The PDK used here is IHP SG13G2 with a modified .lib file: the timing, capacitance and power values were changed, while the .lef, .gds and wire RC files are unchanged. All results below are for the modified .lib, and differ from what the original PDK gives.

--- config.mk ---
export PLATFORM = ihp-sg13g2
export DESIGN_NAME = writeback_unit
export DESIGN_NICKNAME = d
export VERILOG_FILES = /design/src/rtl/cpu_types_pkg.sv /design/src/rtl/writeback_unit.sv
export SDC_FILE = /design/constraint.sdc
export NUM_CORES = 1
export LEC_CHECK = 0
export BUFFER_PORTS_ARGS = -buffer_cell sg13g2_buf_1
export CORE_MARGIN = 20
export CORE_UTILIZATION = 38
export DETAILED_ROUTE_END_ITERATION = 12
export LIB_FILES = /design/modified/sg13g2_stdcell_typ_1p20V_25C.lib
export PLACE_DENSITY = 0.88
export RECOVER_POWER = 25
export SYNTH_ARGS = -nofsm -noshare
export SYNTH_HDL_FRONTEND = slang
export SYNTH_SLANG_ARGS = --single-unit
--- constraint.sdc ---
create_clock -name CLK -period 1.6 [get_ports CLK]
set_input_delay 0.24 -clock CLK [delete_from_list [all_inputs] [get_ports CLK]]
set_output_delay 0.24 -clock CLK [all_outputs]
set_load 0.03 [all_outputs]
--- src/rtl/cpu_types_pkg.sv ---
// Shared CPU types: register/word aliases plus writeback select and halt-sequencing state.
package cpu_types_pkg;

  localparam int unsigned REG_W  = 5;
  localparam int unsigned WORD_W = 32;

  typedef logic [REG_W-1:0]  regbits_t;
  typedef logic [WORD_W-1:0] word_t;

  // Encodings 4-7 are unused and fall back to the ALU result.
  typedef enum logic [2:0] {
    WB_ALU  = 3'd0,
    WB_LOAD = 3'd1,
    WB_NPC  = 3'd2,
    WB_UIMM = 3'd3
  } wb_sel_t;

  typedef enum logic [1:0] {
    RUN    = 2'd0,
    DRAIN  = 2'd1,
    HALTED = 2'd2
  } wb_state_t;

endpackage

--- src/rtl/writeback_unit.sv ---
// Final pipeline stage: register-file write, WB->EX forwarding, retire tracking
// and halt sequencing (dcache flush request, then core halt).
module writeback_unit
  import cpu_types_pkg::*;
#(
  parameter int unsigned CNT_W = 32
) (
  input  logic             CLK,
  input  logic             RST,
  input  logic             wb_en,
  input  logic             valid_i,
  input  logic             regWr_i,
  input  logic [4:0]       rd_i,
  input  logic [2:0]       rdSel_i,
  input  logic [31:0]      port_out_i,
  input  logic [31:0]      dmemload_i,
  input  logic [31:0]      zeroExt_i,
  input  logic [31:0]      npc_i,
  input  logic [31:0]      curr_pc_i,
  input  logic             halt_i,
  input  logic             flushed,
  output logic             rf_WEN,
  output logic [4:0]       rf_wsel,
  output logic [31:0]      rf_wdat,
  output logic             fwd_en,
  output logic [4:0]       fwd_rd,
  output logic [31:0]      fwd_data,
  output logic             dcache_halt,
  output logic             cpu_halt,
  output logic [CNT_W-1:0] retired,
  output logic [31:0]      last_pc
);

  wb_state_t        state_q, state_d;
  logic [CNT_W-1:0] retired_q, retired_d;
  word_t            last_pc_q, last_pc_d;
  logic             dcache_halt_q, dcache_halt_d;
  logic             cpu_halt_q, cpu_halt_d;

  word_t    sel_data;
  wb_sel_t  sel;
  logic     retire;
  logic     wr_en;

  // Writeback data select.
  always_comb begin
    sel      = wb_sel_t'(rdSel_i);
    sel_data = port_out_i;
    case (sel)
      WB_ALU:  sel_data = port_out_i;
      WB_LOAD: sel_data = dmemload_i;
      WB_NPC:  sel_data = npc_i;
      WB_UIMM: sel_data = zeroExt_i;
      default: sel_data = port_out_i;
    endcase
  end

  // Retire/write qualification, counters and halt sequencing.
  always_comb begin
    state_d       = state_q;
    retired_d     = retired_q;
    last_pc_d     = last_pc_q;

    retire = wb_en & valid_i & (state_q == RUN);
    wr_en  = retire & regWr_i & (rd_i != 5'd0) & ~halt_i;

    if (retire) begin
      retired_d = retired_q + CNT_W'(1);
      last_pc_d = curr_pc_i;
    end

    case (state_q)
      RUN:     if (retire && halt_i) state_d = DRAIN;
      DRAIN:   if (flushed)          state_d = HALTED;
      HALTED:  state_d = HALTED;
      default: state_d = RUN;
    endcase

    // Registered halt outputs track the state being entered.
    dcache_halt_d = (state_d != RUN);
    cpu_halt_d    = (state_d == HALTED);
  end

  always_ff @(posedge CLK or posedge RST) begin
    if (RST) begin
      state_q       <= RUN;
      retired_q     <= '0;
      last_pc_q     <= '0;
      dcache_halt_q <= 1'b0;
      cpu_halt_q    <= 1'b0;
    end else begin
      state_q       <= state_d;
      retired_q     <= retired_d;
      last_pc_q     <= last_pc_d;
      dcache_halt_q <= dcache_halt_d;
      cpu_halt_q    <= cpu_halt_d;
    end
  end

  // Write port and forwarding path are zero whenever no write is taking place.
  always_comb begin
    rf_WEN   = wr_en;
    rf_wsel  = wr_en ? rd_i : 5'd0;
    rf_wdat  = wr_en ? sel_data : 32'd0;
    fwd_en   = rf_WEN;
    fwd_rd   = rf_wsel;
    fwd_data = rf_wdat;
  end

  assign dcache_halt = dcache_halt_q;
  assign cpu_halt    = cpu_halt_q;
  assign retired     = retired_q;
  assign last_pc     = last_pc_q;

endmodule
--- ihp-sg13g2_excerpts/config.mk ---
# Excerpt of ihp-sg13g2/config.mk
# The design's config.mk overrides what is set with ?=.
export DONT_USE_CELLS += \
sg13g2_lgcp_1 \
sg13g2_sighold \
sg13g2_slgcp_1 \
sg13g2_dfrbp_2
export MIN_ROUTING_LAYER    ?= Metal2
export MAX_ROUTING_LAYER    ?= Metal5
--- ihp-sg13g2_excerpts/tech.lef ---
# Excerpt of ihp-sg13g2/lef/sg13g2_tech.lef
LAYER Metal2
  TYPE ROUTING ;
  DIRECTION VERTICAL ;
  PITCH 0.48 ;
  WIDTH 0.20 ;
END Metal2
LAYER Metal3
  TYPE ROUTING ;
  DIRECTION HORIZONTAL ;
  PITCH 0.42 ;
  WIDTH 0.20 ;
END Metal3
LAYER Metal4
  TYPE ROUTING ;
  DIRECTION VERTICAL ;
  PITCH 0.48 ;
  WIDTH 0.20 ;
END Metal4
LAYER Metal5
  TYPE ROUTING ;
  DIRECTION HORIZONTAL ;
  PITCH 0.42 ;
  WIDTH 0.20 ;
END Metal5
# Excerpt of ihp-sg13g2/lef/sg13g2_stdcell.lef
SITE CoreSite
  CLASS CORE ;
  SIZE 0.48 BY 3.78 ;
END CoreSite
--- ihp-sg13g2_excerpts/setRC.tcl ---
# Excerpt of ihp-sg13g2/setRC.tcl
# Resistance in kohm and capacitance in pF, per um of wire. Final timing uses extracted values instead.
set_layer_rc -layer Metal2 -resistance 2.53519E-03 -capacitance 1.69121E-04
set_layer_rc -layer Metal3 -resistance 1.54329E-03 -capacitance 1.82832E-04
set_layer_rc -layer Metal4 -resistance 6.31424E-04 -capacitance 1.66454E-04
set_layer_rc -layer Metal5 -resistance 6.84051E-04 -capacitance 8.57431E-05
set_wire_rc -signal -resistance 2.07259E-03 -capacitance 1.73072E-04
set_wire_rc -clock -resistance 2.48603E-03 -capacitance 1.44812E-04
--- ihp-sg13g2_excerpts/modified/cells.lib ---
/* Modified .lib (not the original IHP SG13G2 values) */
/* Excerpt of the modified library that the flow read. It holds, for a selection of cell families,
   the type with the most instances after synthesis (run 1). It also covers part of the worst setup
   path after layout (run 1). Some of that path's arcs have their delay table, with only the index
   points near the path's slews and loads. Where several tables fit an arc's edges, the slowest sets
   its delay; tables that set no delay on this path are left out. Further tables are examples, with
   their first few index points only. Other cells, attributes and tables are omitted. */
/* /design/modified/sg13g2_stdcell_typ_1p20V_25C.lib (modified) */
library (sg13g2_stdcell_typ_1p20V_25C) {
  delay_model : table_lookup;
  capacitive_load_unit (1,pf);
  leakage_power_unit : "1pW";
  time_unit : "1ns";
  voltage_unit : "1V";
  input_threshold_pct_fall : 50;
  input_threshold_pct_rise : 50;
  nom_voltage : 1.2;
  output_threshold_pct_fall : 50;
  output_threshold_pct_rise : 50;
  slew_lower_threshold_pct_fall : 20;
  slew_lower_threshold_pct_rise : 20;
  slew_upper_threshold_pct_fall : 80;
  slew_upper_threshold_pct_rise : 80;
  power_lut_template (POWER_7x7ds1) {
    variable_1 : input_transition_time;
    variable_2 : total_output_net_capacitance;
  }
  lu_table_template (TIMING_DELAY_7x7ds1) {
    variable_1 : input_net_transition;
    variable_2 : total_output_net_capacitance;
  }
  power_lut_template (passive_POWER_7x1ds1) {
    variable_1 : input_transition_time;
  }
  cell (sg13g2_a21oi_1) {
    area : 9.072;
    pin (Y) {
      direction : "output";
      function : "!((A1*A2)+B1)";
      timing () {
        related_pin : "B1";
        timing_sense : negative_unate;
        timing_type : combinational;
        when : "(A1 * !A2)";
        cell_rise (TIMING_DELAY_7x7ds1) {
          index_1 ("0.0186, 0.0966");
          index_2 ("0.001, 0.0234, 0.039");
          values ( \
            "0.0455794, 0.183218, 0.276514", \
            "0.0736184, 0.219513, 0.313063" \
          );
        }
      }
    }
    pin (A1) {
      direction : "input";
      capacitance : 0.0037674;
    }
    pin (A2) {
      direction : "input";
      capacitance : 0.00381186;
    }
    pin (B1) {
      direction : "input";
      capacitance : 0.00359786;
    }
  }
  cell (sg13g2_a22oi_1) {
    area : 10.8486;
    cell_leakage_power : 194.411;
    pin (Y) {
      direction : "output";
      function : "!((A1*A2)+(B1*B2))";
      internal_power () {
        related_pin : "B2";
        rise_power (POWER_7x7ds1) {
          index_1 ("0.0186, 0.0966, 0.174");
          index_2 ("0.001, 0.0234, 0.039");
          values ( \
            "0.00281697, 0.00308297, 0.00307013", \
            "0.0025287, 0.00283682, 0.00290259", \
            "0.00258575, 0.00281569, 0.0028064" \
          );
        }
      }
    }
    pin (A1) {
      direction : "input";
      capacitance : 0.00387951;
    }
    pin (A2) {
      direction : "input";
      capacitance : 0.00386961;
    }
    pin (B1) {
      direction : "input";
      capacitance : 0.00379734;
    }
    pin (B2) {
      direction : "input";
      capacitance : 0.00376924;
    }
  }
  cell (sg13g2_and2_1) {
    area : 9.072;
    cell_leakage_power : 317.879;
    pin (X) {
      direction : "output";
      function : "(A*B)";
      timing () {
        related_pin : "A";
        timing_sense : positive_unate;
        timing_type : combinational;
        cell_rise (TIMING_DELAY_7x7ds1) {
          index_1 ("0.0186, 0.0966");
          index_2 ("0.001, 0.0234");
          values ( \
            "0.0358006, 0.0729443", \
            "0.0531831, 0.0908523" \
          );
        }
      }
    }
    pin (A) {
      direction : "input";
      capacitance : 0.00310192;
    }
    pin (B) {
      direction : "input";
      capacitance : 0.00309407;
    }
  }
  cell (sg13g2_buf_1) {
    area : 7.2576;
    cell_leakage_power : 218.428;
    pin (X) {
      direction : "output";
      function : "A";
      timing () {
        related_pin : "A";
        timing_sense : positive_unate;
        timing_type : combinational;
        cell_fall (TIMING_DELAY_7x7ds1) {
          index_1 ("0.0186, 0.0966");
          index_2 ("0.0234, 0.039, 0.0648");
          values ( \
            "0.0787604, 0.104225, 0.146123", \
            "0.103759, 0.129272, 0.171203" \
          );
        }
      }
    }
    pin (A) {
      direction : "input";
      capacitance : 0.0024671;
    }
  }
  cell (sg13g2_buf_2) {
    area : 9.072;
    pin (X) {
      direction : "output";
      function : "A";
      timing () {
        related_pin : "A";
        timing_sense : positive_unate;
        timing_type : combinational;
        cell_rise (TIMING_DELAY_7x7ds1) {
          index_1 ("0.0966, 0.174");
          index_2 ("0.001, 0.0468");
          values ( \
            "0.0682611, 0.120248", \
            "0.0859451, 0.139013" \
          );
        }
      }
    }
    pin (A) {
      direction : "input";
      capacitance : 0.00285499;
    }
  }
  cell (sg13g2_dfrbpq_1) {
    area : 48.9888;
    cell_leakage_power : 801.51;
    pin (Q) {
      direction : "output";
      function : "IQ";
      timing () {
        related_pin : "CLK";
        timing_sense : non_unate;
        timing_type : rising_edge;
        cell_fall (TIMING_DELAY_7x7ds1) {
          index_1 ("0.0186, 0.0966");
          index_2 ("0.001, 0.0234");
          values ( \
            "0.152742, 0.207027", \
            "0.189975, 0.244384" \
          );
        }
      }
    }
    pin (CLK) {
      direction : "input";
      capacitance : 0.00379446;
      internal_power () {
        rise_power (passive_POWER_7x1ds1) {
          index_1 ("0.0186, 0.0966");
          values ( \
            "0.00673855, 0.0065029" \
          );
        }
      }
    }
    pin (D) {
      direction : "input";
      capacitance : 0.00194488;
    }
    pin (RESET_B) {
      direction : "input";
      capacitance : 0.00696872;
    }
    ff (IQ,IQN) {
      clear : "RESET_B'";
      clocked_on : "CLK";
      next_state : "D";
    }
  }
  cell (sg13g2_inv_1) {
    area : 5.4432;
    cell_leakage_power : 108.366;
    pin (Y) {
      direction : "output";
      function : "!(A)";
      timing () {
        related_pin : "A";
        timing_sense : negative_unate;
        timing_type : combinational;
        cell_rise (TIMING_DELAY_7x7ds1) {
          index_1 ("0.0186, 0.0966");
          index_2 ("0.001, 0.0234, 0.039");
          values ( \
            "0.0146009, 0.0602768, 0.0909773", \
            "0.0282817, 0.0904391, 0.122363" \
          );
        }
      }
    }
    pin (A) {
      direction : "input";
      capacitance : 0.00381371;
    }
  }
  cell (sg13g2_mux2_1) {
    area : 18.144;
    cell_leakage_power : 320.241;
    pin (X) {
      direction : "output";
      function : "(!S*A0)+(S*A1)";
      timing () {
        related_pin : "A0";
        timing_sense : positive_unate;
        timing_type : combinational;
        cell_rise (TIMING_DELAY_7x7ds1) {
          index_1 ("0.0186, 0.0966, 0.174");
          index_2 ("0.001, 0.0234, 0.039");
          values ( \
            "0.080873, 0.153164, 0.198604", \
            "0.117227, 0.189858, 0.235397", \
            "0.141965, 0.215511, 0.261196" \
          );
        }
      }
      internal_power () {
        related_pin : "S";
        rise_power (POWER_7x7ds1) {
          index_1 ("0.0186, 0.0966, 0.174");
          index_2 ("0.001, 0.0234, 0.039");
          values ( \
            "0.00789679, 0.00822791, 0.00825184", \
            "0.00781732, 0.00813166, 0.00818246", \
            "0.00779018, 0.00804292, 0.00809651" \
          );
        }
      }
    }
    pin (A0) {
      direction : "input";
      capacitance : 0.00344788;
    }
    pin (A1) {
      direction : "input";
      capacitance : 0.00357692;
    }
    pin (S) {
      direction : "input";
      capacitance : 0.00626238;
    }
  }
  cell (sg13g2_nand2_1) {
    area : 7.2576;
    cell_leakage_power : 185.24;
    pin (Y) {
      direction : "output";
      function : "!(A*B)";
      timing () {
        related_pin : "A";
        timing_sense : negative_unate;
        timing_type : combinational;
        cell_rise (TIMING_DELAY_7x7ds1) {
          index_1 ("0.0186, 0.0966, 0.174");
          index_2 ("0.001, 0.0234, 0.039");
          values ( \
            "0.0143123, 0.054722, 0.0819605", \
            "0.0275345, 0.0815932, 0.109803", \
            "0.034133, 0.102884, 0.134463" \
          );
        }
      }
    }
    pin (A) {
      direction : "input";
      capacitance : 0.0043289;
    }
    pin (B) {
      direction : "input";
      capacitance : 0.00446718;
    }
  }
  cell (sg13g2_nor3_1) {
    area : 9.072;
    cell_leakage_power : 245.317;
    pin (Y) {
      direction : "output";
      function : "!(A+B+C)";
    }
    pin (A) {
      direction : "input";
      capacitance : 0.00361318;
    }
    pin (B) {
      direction : "input";
      capacitance : 0.00362671;
    }
    pin (C) {
      direction : "input";
      capacitance : 0.00347851;
    }
  }
  cell (sg13g2_nor4_2) {
    area : 21.7728;
    pin (Y) {
      direction : "output";
      function : "!(A+B+C+D)";
      timing () {
        related_pin : "B";
        timing_sense : negative_unate;
        timing_type : combinational;
        cell_rise (TIMING_DELAY_7x7ds1) {
          index_1 ("0.0186, 0.0966");
          index_2 ("0.001, 0.0468, 0.078");
          values ( \
            "0.106402, 0.381209, 0.565723", \
            "0.131772, 0.407908, 0.592791" \
          );
        }
      }
    }
    pin (A) {
      direction : "input";
      capacitance : 0.00691066;
    }
    pin (B) {
      direction : "input";
      capacitance : 0.00686059;
    }
    pin (C) {
      direction : "input";
      capacitance : 0.00680647;
    }
    pin (D) {
      direction : "input";
      capacitance : 0.00664076;
    }
  }
  cell (sg13g2_o21ai_1) {
    area : 9.072;
    cell_leakage_power : 276.075;
    pin (Y) {
      direction : "output";
      function : "!((A1+A2)*B1)";
      timing () {
        related_pin : "B1";
        timing_sense : negative_unate;
        timing_type : combinational;
        when : "(!A1 * A2)";
        cell_fall (TIMING_DELAY_7x7ds1) {
          index_1 ("0.0186, 0.0966");
          index_2 ("0.001, 0.0234, 0.039");
          values ( \
            "0.0305325, 0.125421, 0.189685", \
            "0.0513187, 0.164905, 0.230136" \
          );
        }
      }
    }
    pin (A1) {
      direction : "input";
      capacitance : 0.00370871;
    }
    pin (A2) {
      direction : "input";
      capacitance : 0.00367466;
    }
    pin (B1) {
      direction : "input";
      capacitance : 0.00353059;
    }
  }
  cell (sg13g2_or2_2) {
    area : 10.8864;
    cell_leakage_power : 248.816;
    pin (X) {
      direction : "output";
      function : "(A+B)";
      timing () {
        related_pin : "B";
        timing_sense : positive_unate;
        timing_type : combinational;
        cell_fall (TIMING_DELAY_7x7ds1) {
          index_1 ("0.0186, 0.0966");
          index_2 ("0.001, 0.0468");
          values ( \
            "0.0868125, 0.146515", \
            "0.112905, 0.172794" \
          );
        }
      }
    }
    pin (A) {
      direction : "input";
      capacitance : 0.00275082;
    }
    pin (B) {
      direction : "input";
      capacitance : 0.00255767;
    }
  }
  cell (sg13g2_xnor2_1) {
    area : 14.5152;
    cell_leakage_power : 481.074;
    pin (Y) {
      direction : "output";
      function : "!(A^B)";
      timing () {
        related_pin : "A";
        timing_sense : non_unate;
        timing_type : combinational;
        cell_rise (TIMING_DELAY_7x7ds1) {
          index_1 ("0.0186, 0.0966");
          index_2 ("0.001, 0.0234");
          values ( \
            "0.0402531, 0.137947", \
            "0.060634, 0.161751" \
          );
        }
      }
    }
    pin (A) {
      direction : "input";
      capacitance : 0.00556557;
    }
    pin (B) {
      direction : "input";
      capacitance : 0.00503743;
    }
  }
}
(results with the modified .lib)
======== The excerpt's cells in the synthesized netlist (run 1) ========
instances and area
  cell type                      count  total area (um^2)
  dfrbpq_1                       67     3282.2
  a22oi_1                        64     694.3
  buf_1                          60     435.5
  mux2_1                         32     580.6
  a21oi_1                        32     290.3
  nand2_1                        18     130.6
  xnor2_1                        17     246.8
  inv_1                          10     54.4
  nor3_1                         7      63.5
  and2_1                         5      45.4
  o21ai_1                        4      36.3
  or2_2                          3      32.7
  nor4_2                         2      43.5
  buf_2                          2      18.1
  types not in the excerpt (14)  48     593.3
  total                          371    6547.6

======== Slew, load and delay along the final worst setup path (run 1) ========
Loads are pin plus wire capacitance. Wire resistance can move a delay away from a plain table lookup.
launch
  kind .................................... reg-to-output
  launch clock arrival .................... 0.2323 ns
arc by arc
  cell type  pins    edges       input wire delay (ns)  slew at the input (ns)  output load (pF)  cell delay (ns)
  dfrbpq_1   CLK->Q  rise->fall  0.0000                 0.0231                  0.0172            0.1942
  or2_2      B->X    fall->fall  0.0002                 0.0602                  0.0204            0.1260
  nor4_2     B->Y    fall->rise  0.0001                 0.0438                  0.0035            0.1298
  buf_2      A->X    rise->rise  0.0000                 0.0990                  0.0123            0.0816
  o21ai_1    B1->Y   rise->fall  0.0003                 0.0282                  0.0032            0.0426
  buf_1      A->X    fall->fall  0.0000                 0.0411                  0.0372            0.1082
  buf_1      A->X    fall->fall  0.0002                 0.0878                  0.0326            0.1156
  a21oi_1    B1->Y   fall->rise  0.0006                 0.0781                  0.0117            0.1356
  buf_1      A->X    rise->rise  0.0002                 0.1284                  0.0344            0.1376
at the end point
  arrival ................................. 1.3057 ns
  required time ........................... 1.3600 ns
  path slack .............................. 0.0543 ns

(results with the modified .lib)
==> reports/metrics.cfg, run 1 <==
[yosys]
syn_area_per_cell_sq_um = 17.7
synth.net_count = 546
yosysWarnings = 1
syn_area_sq_um = 6550
synthCells = 371
yosysSeqAreaShare = 0.501
synth_cell_types = 28
ys_ff_latch = 67

[clock_tree]
cts.sinks = 67
clk_pin_slew_ps = 20
cts_tree = done
cts_made_buffers = 17
insertion_delay_ps = 240
root_buffer = buf_4
htreeDepth = 4
clock_path_buffers = 2

[run]
drv_cap = 0

[cells_and_area]
multi_input_area_sq_um = 2730
n_antenna_cell = 0
finalNetCount = 867
final_util = 0.554
seq_area_sq_um = 3280
area_growth_pct = 42.5
nFillCells = 883
drive_above_1_share = 0.0740

[timing]
hold_slack_ps = 160
relSlewSlack = 0.875
worst_slew_pin_slew_ps = 312
grt_setup_unrepaired = yes
period_needed_ps = 1550
drv_fanout = 1
setup_violations = 0
finClkSkew_ps = 5.90
finalHoldViolations = 0
finalSetupTns_ps = 0
min_period_over_period = 0.966
worst_slack_ps = 54.3
fmax_mhz = 647
slew_viol_final = 0

[global_route]
grt_pass1_vias = 4013
antenna_found_initial = 0
grt_usage = 0.101
grt_max_degree = 17
grt_overflow = 0
grt_pass1_wl_mm = 31.7

[floorplan]
die_w_microns = 171
core_sq_um = 16800
initial_core_util = 0.389
dieHeight_microns = 171
rows = 34
io_pins = 317
taps = 0
die_area_sq_um = 29300

[worst_setup_path]
r2r-start = retired[3]$_DFFE_PP0P_
cpPeakStageDelay_ps = 190
path_cells = or2_2 -> nor4_2 -> buf_2 -> o21ai_1 -> buf_1 -> buf_1 -> a21oi_1 -> buf_1
worstReg2RegEnd = retired[30]$_DFFE_PP0P_
crit_fanout = 8
crit_required_ps = 1360
critPathLaunchType = flop
r2r_setup_slack_ps = 400
crit_slowest_cell = dfrbpq_1
crit_family = buffers and inverters
reg2reg_depth = 5
path_buf_inv = 4
worst-endpoint-arrival_ps = 1310
worstSetupPathType = reg2out
crit_path_end_kind = output port
crit_top_cell = buf_1

[detailed_routing]
route.antenna.remaining_nets = 0
routed-wl-metal4_mm = 1.45
wl_metal2_mm = 9.51
drt_iter0_markers = 267
drt-pass1-iter-count = 4
vias = 4004
vias_per_cell = 5.70
routed_wl_mm = 22.9
dr_wl_metal3_mm = 11.7
drcViolationCount = 0
wl_per_cell_microns = 32.5

[worst_hold_path]
min_from = flushed
min-delay-path-class = in2reg
min_path_cells = 2
min_to = state_q[0]$_DFF_PP0_

[pwr]
p_per_area_nw_per_um2 = 508
ir_worst_vdd_mv = 6.42
p_leak_nw = 800
power_w = 0.00474

[run_status]
violations = fanout limit
status = finished, violations left

[place]
place_hpwl_mm = 19.8
pre_cts_ws_ps = 180
gp_congestion = 0.639
portBuffers = 316

## cells in the mapped netlist
| library cell | count | area share |
|---|---|---|
| dfrbpq_1 | 67 | 0.50 |
| a22oi_1 | 64 | 0.11 |
| buf_1 | 60 | 0.067 |
| a21oi_1 | 32 | 0.044 |
| mux2_1 | 32 | 0.089 |
| nand2_1 | 18 | 0.020 |
| xnor2_1 | 17 | 0.038 |
| xor2_1 | 15 | 0.033 |
| inv_1 | 10 | 0.0083 |
| nor3_1 | 7 | 0.0097 |
| nand3_1 | 6 | 0.0083 |
| and2_1 | 5 | 0.0069 |
| nor2_1 | 5 | 0.0055 |
| nand4_1 | 4 | 0.0067 |
| nor4_1 | 4 | 0.0067 |
| o21ai_1 | 4 | 0.0055 |
| and3_1 | 3 | 0.0058 |
| or2_2 | 3 | 0.0050 |
| and4_1 | 2 | 0.0044 |
| buf_2 | 2 | 0.0028 |
| nand2b_1 | 2 | 0.0028 |
| nor4_2 | 2 | 0.0067 |
| or4_1 | 2 | 0.0044 |
| and4_2 | 1 | 0.0025 |
| buf_4 | 1 | 0.0022 |
| buf_8 | 1 | 0.0036 |
| nor3_2 | 1 | 0.0025 |
| or3_1 | 1 | 0.0019 |
## placed cells by master (no fill, tap or decap), types with 15 or more instances in the layout
| master | instances |
|---|---|
| mux2_1 | 32 |
| nand2_1 | 18 |
| dfrbpq_1 | 67 |
| buf_1 | 352 |
| buf_4 | 15 |
| a22oi_1 | 64 |
| buf_8 | 16 |
| xor2_1 | 15 |
| xnor2_1 | 17 |
| a21oi_1 | 31 |
## sequential cells by signal (all words and copies together) (netlist names)
name,count
dcache_halt,1
last_pc,32
cpu_halt,1
state_q,1
retired,32
## metal layers
metal   track usage  share of wire
Metal2        0.226           0.42
Metal3        0.169           0.51
Metal4       0.0123          0.063
Metal5      0.00294         0.0088
## area by class of cell
cell class              instances  share of cell area
clock buffers                  30              0.0622
repair buffers                366               0.288
multi-input cells             230               0.292
inverters                      10             0.00583
flip-flops and latches         67               0.352
## how the worst max path moves through the flow
stage,end,cells after the start,slack (ps),start
floorplan,cpu_halt$_DFF_PP0_,1,20,RST
global placement,fwd_data[6],8,220,valid_i
detailed placement,fwd_data[9],8,180,valid_i
CTS,fwd_data[9],7,40,cpu_halt$_DFF_PP0_
global route,fwd_data[1],8,-7,cpu_halt$_DFF_PP0_
finish,fwd_data[1],8,50,cpu_halt$_DFF_PP0_
## kinds of logic (layout without fill, tap and decap cells)
logic type | Yosys count | in the layout | share of synthesized area
multiplexers | 32 | 32 | 0.0887
AND/OR/NAND/NOR | 66 | 66 | 0.0998
flip-flops | 67 | 67 | 0.501
AO/OA/AOI/OAI | 100 | 100 | 0.156
buffers and inverters | 74 | 406 | 0.0834
XOR/XNOR | 32 | 32 | 0.0709
## where the power goes
part	total, W	internal, W	switching (W)
Clock	0.00129	0.000728	0.000563
Combinational	0.00142	0.000436	0.000982
Sequential	0.00203	0.00180	0.000230
## timing repair
action	in CTS	in global routing
endpoints found under the setup margin	0	22
resized for setup	0	9
setup buffers	0	1
hold buffers	0	0
## metrics by stage
step,cell area [sq um],cells
final,9330,703
after floorplan,6550,371
after global placement,8720,672
after detailed placement,8720,672
after global routing,9330,703
after CTS,9300,702
Note: power is estimated with default switching activity, not from simulation.
==> inputs of run 2 (changes only) <==
BUFFER_PORTS_ARGS = -buffer_cell sg13g2_buf_2   (was -buffer_cell sg13g2_buf_1)
(results with the modified .lib)
==> run 2 against run 1 <==
The flow still finishes with violations (fanout limit); fmax down 1.3%; first-iteration DRC count grew 7.1%; power grew 3.3%; sequential share of layout area shrank 2.3 points; final cell count is the same; register-to-register slack got worse by 30 ps; count of clock-buffer cells in the layout did not move; routed wire length rose by 7.0%; largest cell class unchanged; setup slack worse by 21 ps.
==> reports/metrics.cfg, run 2 (same netlist as run 1, synthesis figures left out) <==
[timing]
fmax_mhz = 638
finalHoldViolations = 0
period_needed_ps = 1570
min_period_over_period = 0.979
hold_slack_ps = 138
worst_slack_ps = 33.8
setup_violations = 0
worst_slew_pin_slew_ps = 371
grt_setup_unrepaired = yes
relSlewSlack = 0.852
drv_fanout = 1
finClkSkew_ps = 3.75
slew_viol_final = 0

[place]
gp_congestion = 0.664
place_hpwl_mm = 21.1
portBuffers = 316
pre_cts_ws_ps = 178

[detailed_routing]
drt_iter0_markers = 286
routed_wl_mm = 24.5
wl_per_cell_microns = 34.8
route.antenna.remaining_nets = 0
vias = 4176
vias_per_cell = 5.94
drcViolationCount = 0
drt-pass1-iter-count = 5

[worst_setup_path]
crit_family = buffers and inverters
worstReg2RegEnd = retired[22]$_DFFE_PP0P_
worstSetupPathType = reg2out
crit_required_ps = 1360
path_buf_inv = 4
crit_top_cell = buf_2
r2r_setup_slack_ps = 370
endpoint = rf_wdat[8]
crit_path_end_kind = output port
worst-endpoint-arrival_ps = 1330
worstSetupStartpoint = cpu_halt$_DFF_PP0_
r2r-start = retired[2]$_DFFE_PP0P_
path_depth = 8
crit_slowest_cell = dfrbpq_1
cpPeakStageDelay_ps = 190
crit_fanout = 7
reg2reg_depth = 5
path_cells = or2_2 -> nor4_2 -> buf_2 -> o21ai_1 -> buf_2 -> buf_1 -> a21oi_1 -> buf_2
critPathLaunchType = flop

[cells_and_area]
mostFrequentLayoutCell = buf_2
finalNetCount = 867
n_antenna_cell = 0
area_growth_pct = 52.5
drive_above_1_share = 0.542
layout_common_cells = buf_2, dfrbpq_1, a22oi_1

[clock_tree]
insertion_delay_ps = 240
root_buffer = buf_4
clock_path_buffers = 2
cts.sinks = 67
htreeDepth = 4
cts_tree = done
clk_pin_slew_ps = 20
postCtsHoldBufs = 0
cts_made_buffers = 17

[floorplan]
dieHeight_microns = 171
rows = 34
die_w_microns = 171
taps = 0
initial_core_util = 0.389
die_area_sq_um = 29300
io_pins = 317
core_sq_um = 16800

[run_status]
violations = fanout limit
status = finished, violations left

[worst_hold_path]
min-delay-path-class = in2reg

[global_route]
grt_overflow = 0
antenna_found_initial = 0
grt_pass1_vias = 4245
grt_max_degree = 17
grt_pass1_wl_mm = 33.4
grt_usage = 0.107

[pwr]
p_per_area_nw_per_um2 = 491
p_leak_nw = 791
ir_worst_vdd_mv = 10.4

[run]
drv_cap = 0

==> run 2: cell count changes in the layout (fill, tap and decap cells not counted) <==
cell / previous run / this run
buf_1: 352 / 37
buf_2: 13 / 328
a21oi_1: 31 / 17
a21oi_2: 1 / 15
buf_4: 15 / 14
buf_8: 16 / 17
==> run 2: layer usage <==
| metal | routed length, microns | global-route usage |
|---|---|---|
| Metal5 | 57 | 0.000611 |
| Metal4 | 2150 | 0.0282 |
| Metal3 | 12000 | 0.174 |
| Metal2 | 10200 | 0.233 |
==> run 2: how the worst min path moves through the flow <==
stage,from,endpoint,slack [ps],cells past startpoint
after global routing,flushed,state_q[0]$_DFF_PP0_,120,2
final,flushed,state_q[0]$_DFF_PP0_,140,2
after CTS,flushed,state_q[0]$_DFF_PP0_,130,2
after global placement,retired[31]$_DFFE_PP0P_,retired[31]$_DFFE_PP0P_,250,1
after detailed placement,retired[17]$_DFFE_PP0P_,retired[17]$_DFFE_PP0P_,270,1
after floorplan,state_q[0]$_DFF_PP0_,dcache_halt$_DFF_PP0_,290,2
==> run 2: metrics by stage <==
stage / util / instance area, sq um / instances / setup TNS (ps) / power [W]
after global routing: 0.593 / 9990 / 703 / -1650 / 0.00512
after floorplan: - / 6550 / 371 / 0 / 0.00294
after CTS: 0.588 / 9900 / 702 / 0 / 0.00493
after detailed placement: 0.553 / 9320 / 672 / 0 / 0.00360
final: 0.593 / 9990 / 703 / 0 / 0.00490
after global placement: 0.553 / 9320 / 672 / 0 / 0.00356
==> run 2: area by class of cell <==
cell class                      instances  area [sq um]
Inverter                               10          54.4
Sequential cell                        67          3280
Timing Repair Buffer                  366          3270
Clock buffer                           30           581
Fill cell                             834          6850
Multi-Input combinational cell        230          2800
==> run 2: repair_timing <==
item                       4_1_cts  5_1_grt
setup buffers                    0        1
setup endpoints to repair        0       47
gates resized for setup          0       16
==> run 2: worst reg2reg max path: cells and delay by family (launching register included) <==
kind          cells  stage delay [ps]
simple gates      4              800
flops             1              230
xor+xnor          1               80
==> run 2: where the power goes <==
| group | total [W] | switching, W | internal, W |
|---|---|---|---|
| clock network | 0.00129 | 0.000566 | 0.000728 |
| registers | 0.00205 | 0.000246 | 0.00180 |
| logic | 0.00156 | 0.00101 | 0.000550 |
| total | 0.00490 | 0.00182 | 0.00308 |
==> inputs of run 3 (changes only) <==
REMOVE_ABC_BUFFERS = 1   (was default)
(results with the modified .lib)
==> run 3 against run 2 <==
The run still ends with fanout limit unresolved; count of clock-buffer cells in the layout unchanged; hold slack got worse by 5.9 ps; global-route usage grew 0.64 points; critical path depth did not move; routed wire length is 2.0% higher; fmax increased by 6.2%; utilization shrank 0.59 points; sequential share of layout area up 0.33 points; setup slack better by 91 ps; sequential power about the same; power up 0.46%; largest cell class unchanged; largest power group unchanged.
==> reports/metrics.cfg, run 3 (same netlist as run 1, synthesis figures left out) <==
[worst_setup_path]
crit_path_end_kind = output port
worstReg2RegEnd = retired[27]$_DFFE_PP0P_
worstSetupPathType = reg2out
r2r_setup_slack_ps = 250
critPathLaunchType = flop
worstSetupStartpoint = cpu_halt$_DFF_PP0_
endpoint = fwd_data[13]
crit_required_ps = 1360
r2r-start = retired[0]$_DFFE_PP0P_
crit_fanout = 8
worst-endpoint-arrival_ps = 1230
reg2reg_depth = 6

[place]
portBuffers = 316
place_hpwl_mm = 21.4
dpl_cell_area_sq_um = 9300
placedCellCount = 672
gp_congestion = 0.611

[floorplan]
rows = 34
io_pins = 317
dieHeight_microns = 171
taps = 0
die_area_sq_um = 29300
core_sq_um = 16800
die_w_microns = 171
initial_core_util = 0.389

[cells_and_area]
drive_above_1_share = 0.509
layout_common_cells = buf_2, dfrbpq_1, a22oi_1
fin_cells = 703
final_util = 0.587
design_area_sq_um = 9890
area_growth_pct = 51.0
finalNetCount = 867
n_antenna_cell = 0
mostFrequentLayoutCell = buf_2

[global_route]
grt_pass1_wl_mm = 35.6
grt_pass1_vias = 4236
antenna_found_initial = 0
grt_max_degree = 17
grt_usage = 0.113
grt_overflow = 0

[clock_tree]
insertion_delay_ps = 240
htreeDepth = 4
postCtsHoldBufs = 0
root_buffer = buf_4
cts_tree = done
cts.sinks = 67
clk_pin_slew_ps = 30
clock_path_buffers = 2
postCtsSetupRepairBufs = 1
post_cts_resized = 0
cts_made_buffers = 17

[timing]
worst_slew_pin_slew_ps = 297
drv_fanout = 1
finClkSkew_ps = 3.43
period_needed_ps = 1470
grt_setup_unrepaired = no
finalHoldViolations = 0
min_period_over_period = 0.922
slew_viol_final = 0
fmax_mhz = 678
setup_violations = 0
relSlewSlack = 0.882

[run_status]
status = finished, violations left
violations = fanout limit

[pwr]
p_per_area_nw_per_um2 = 498
ir_worst_vdd_mv = 4.93
sw_frac_of_total = 0.375
power.switching_w = 0.00184
seqPwrFrac = 0.417
comb_power_share = 0.318
p_leak_nw = 791
p_int_w = 0.00308
clockPowerShare = 0.266

[detailed_routing]
drt_iter0_markers = 254
wl_per_cell_microns = 35.5
vias = 4303
routed_wl_mm = 24.9
route.antenna.remaining_nets = 0
drcViolationCount = 0
vias_per_cell = 6.12
drt-pass1-iter-count = 4

[worst_hold_path]
min-delay-path-class = in2reg

[run]
drv_cap = 0

run 3: changes by cell type in the layout (fill, tap and decap cells not counted):
cell,delta
a21oi_2,-15
a21oi_1,+15
buf_1,+8
buf_8,-1
buf_4,+2
buf_2,-9
run 3: critical path, stage by stage (launching register included):
cell,delay [ps]
dfrbpq_1,200
or2_2,130
nor4_2,120
o21ai_1,80
buf_4,80
buf_4,70
buf_1,60
a21oi_1,130
buf_2,120
run 3: area by class of cell:
type | instances | area (sq um)
repair buffers | 366 | 3250
multi-input cells | 230 | 2720
inverters | 10 | 54.4
clock buffers | 30 | 581
flip-flops and latches | 67 | 3280
fillers | 858 | 6950
run 3: per-stage QoR:
stage          setup TNS [ps]  power (W)  worst slack, ps  hold slack [ps]
2_1_floorplan          -73920    0.00295             -845              293
3_3_place_gp                0    0.00353              201              252
3_5_place_dp                0    0.00361              169              252
4_1_cts                     0    0.00494              134              123
5_1_grt                     0    0.00514             46.9              118
6_report                    0    0.00492              125              133
run 3: power groups by stage:
stage	clock network [W]	logic (W)	registers, W
2_1_floorplan	0	0.000483	0.00247
3_3_place_gp	0	0.00152	0.00202
4_1_cts	0.00132	0.00157	0.00205
5_1_grt	0.00141	0.00165	0.00209
6_report	0.00131	0.00156	0.00205
3_5_place_dp	0	0.00155	0.00205
run 3: layer usage:
metal / up-vias / wire length, microns / share of wire / track usage
Metal4: 6 / 1240 / 0.050 / 0
Metal3: 224 / 9180 / 0.37 / 0.147
Metal2: 2061 / 14500 / 0.58 / 0.327
Metal5: - / 26 / 0.0010 / 0
Metal1: 2012 / - / - / -
run 3: worst min path at each step:
| stage | slack (ps) | end | cells after the start | from |
|---|---|---|---|---|
| 4_1_cts | 120 | state_q[0]$_DFF_PP0_ | 2 | flushed |
| 2_1_floorplan | 290 | dcache_halt$_DFF_PP0_ | 2 | state_q[0]$_DFF_PP0_ |
| 3_5_place_dp | 250 | retired[31]$_DFFE_PP0P_ | 1 | retired[31]$_DFFE_PP0P_ |
| 6_report | 130 | state_q[0]$_DFF_PP0_ | 2 | flushed |
| 5_1_grt | 120 | state_q[0]$_DFF_PP0_ | 2 | flushed |
| 3_3_place_gp | 250 | retired[31]$_DFFE_PP0P_ | 1 | retired[31]$_DFFE_PP0P_ |
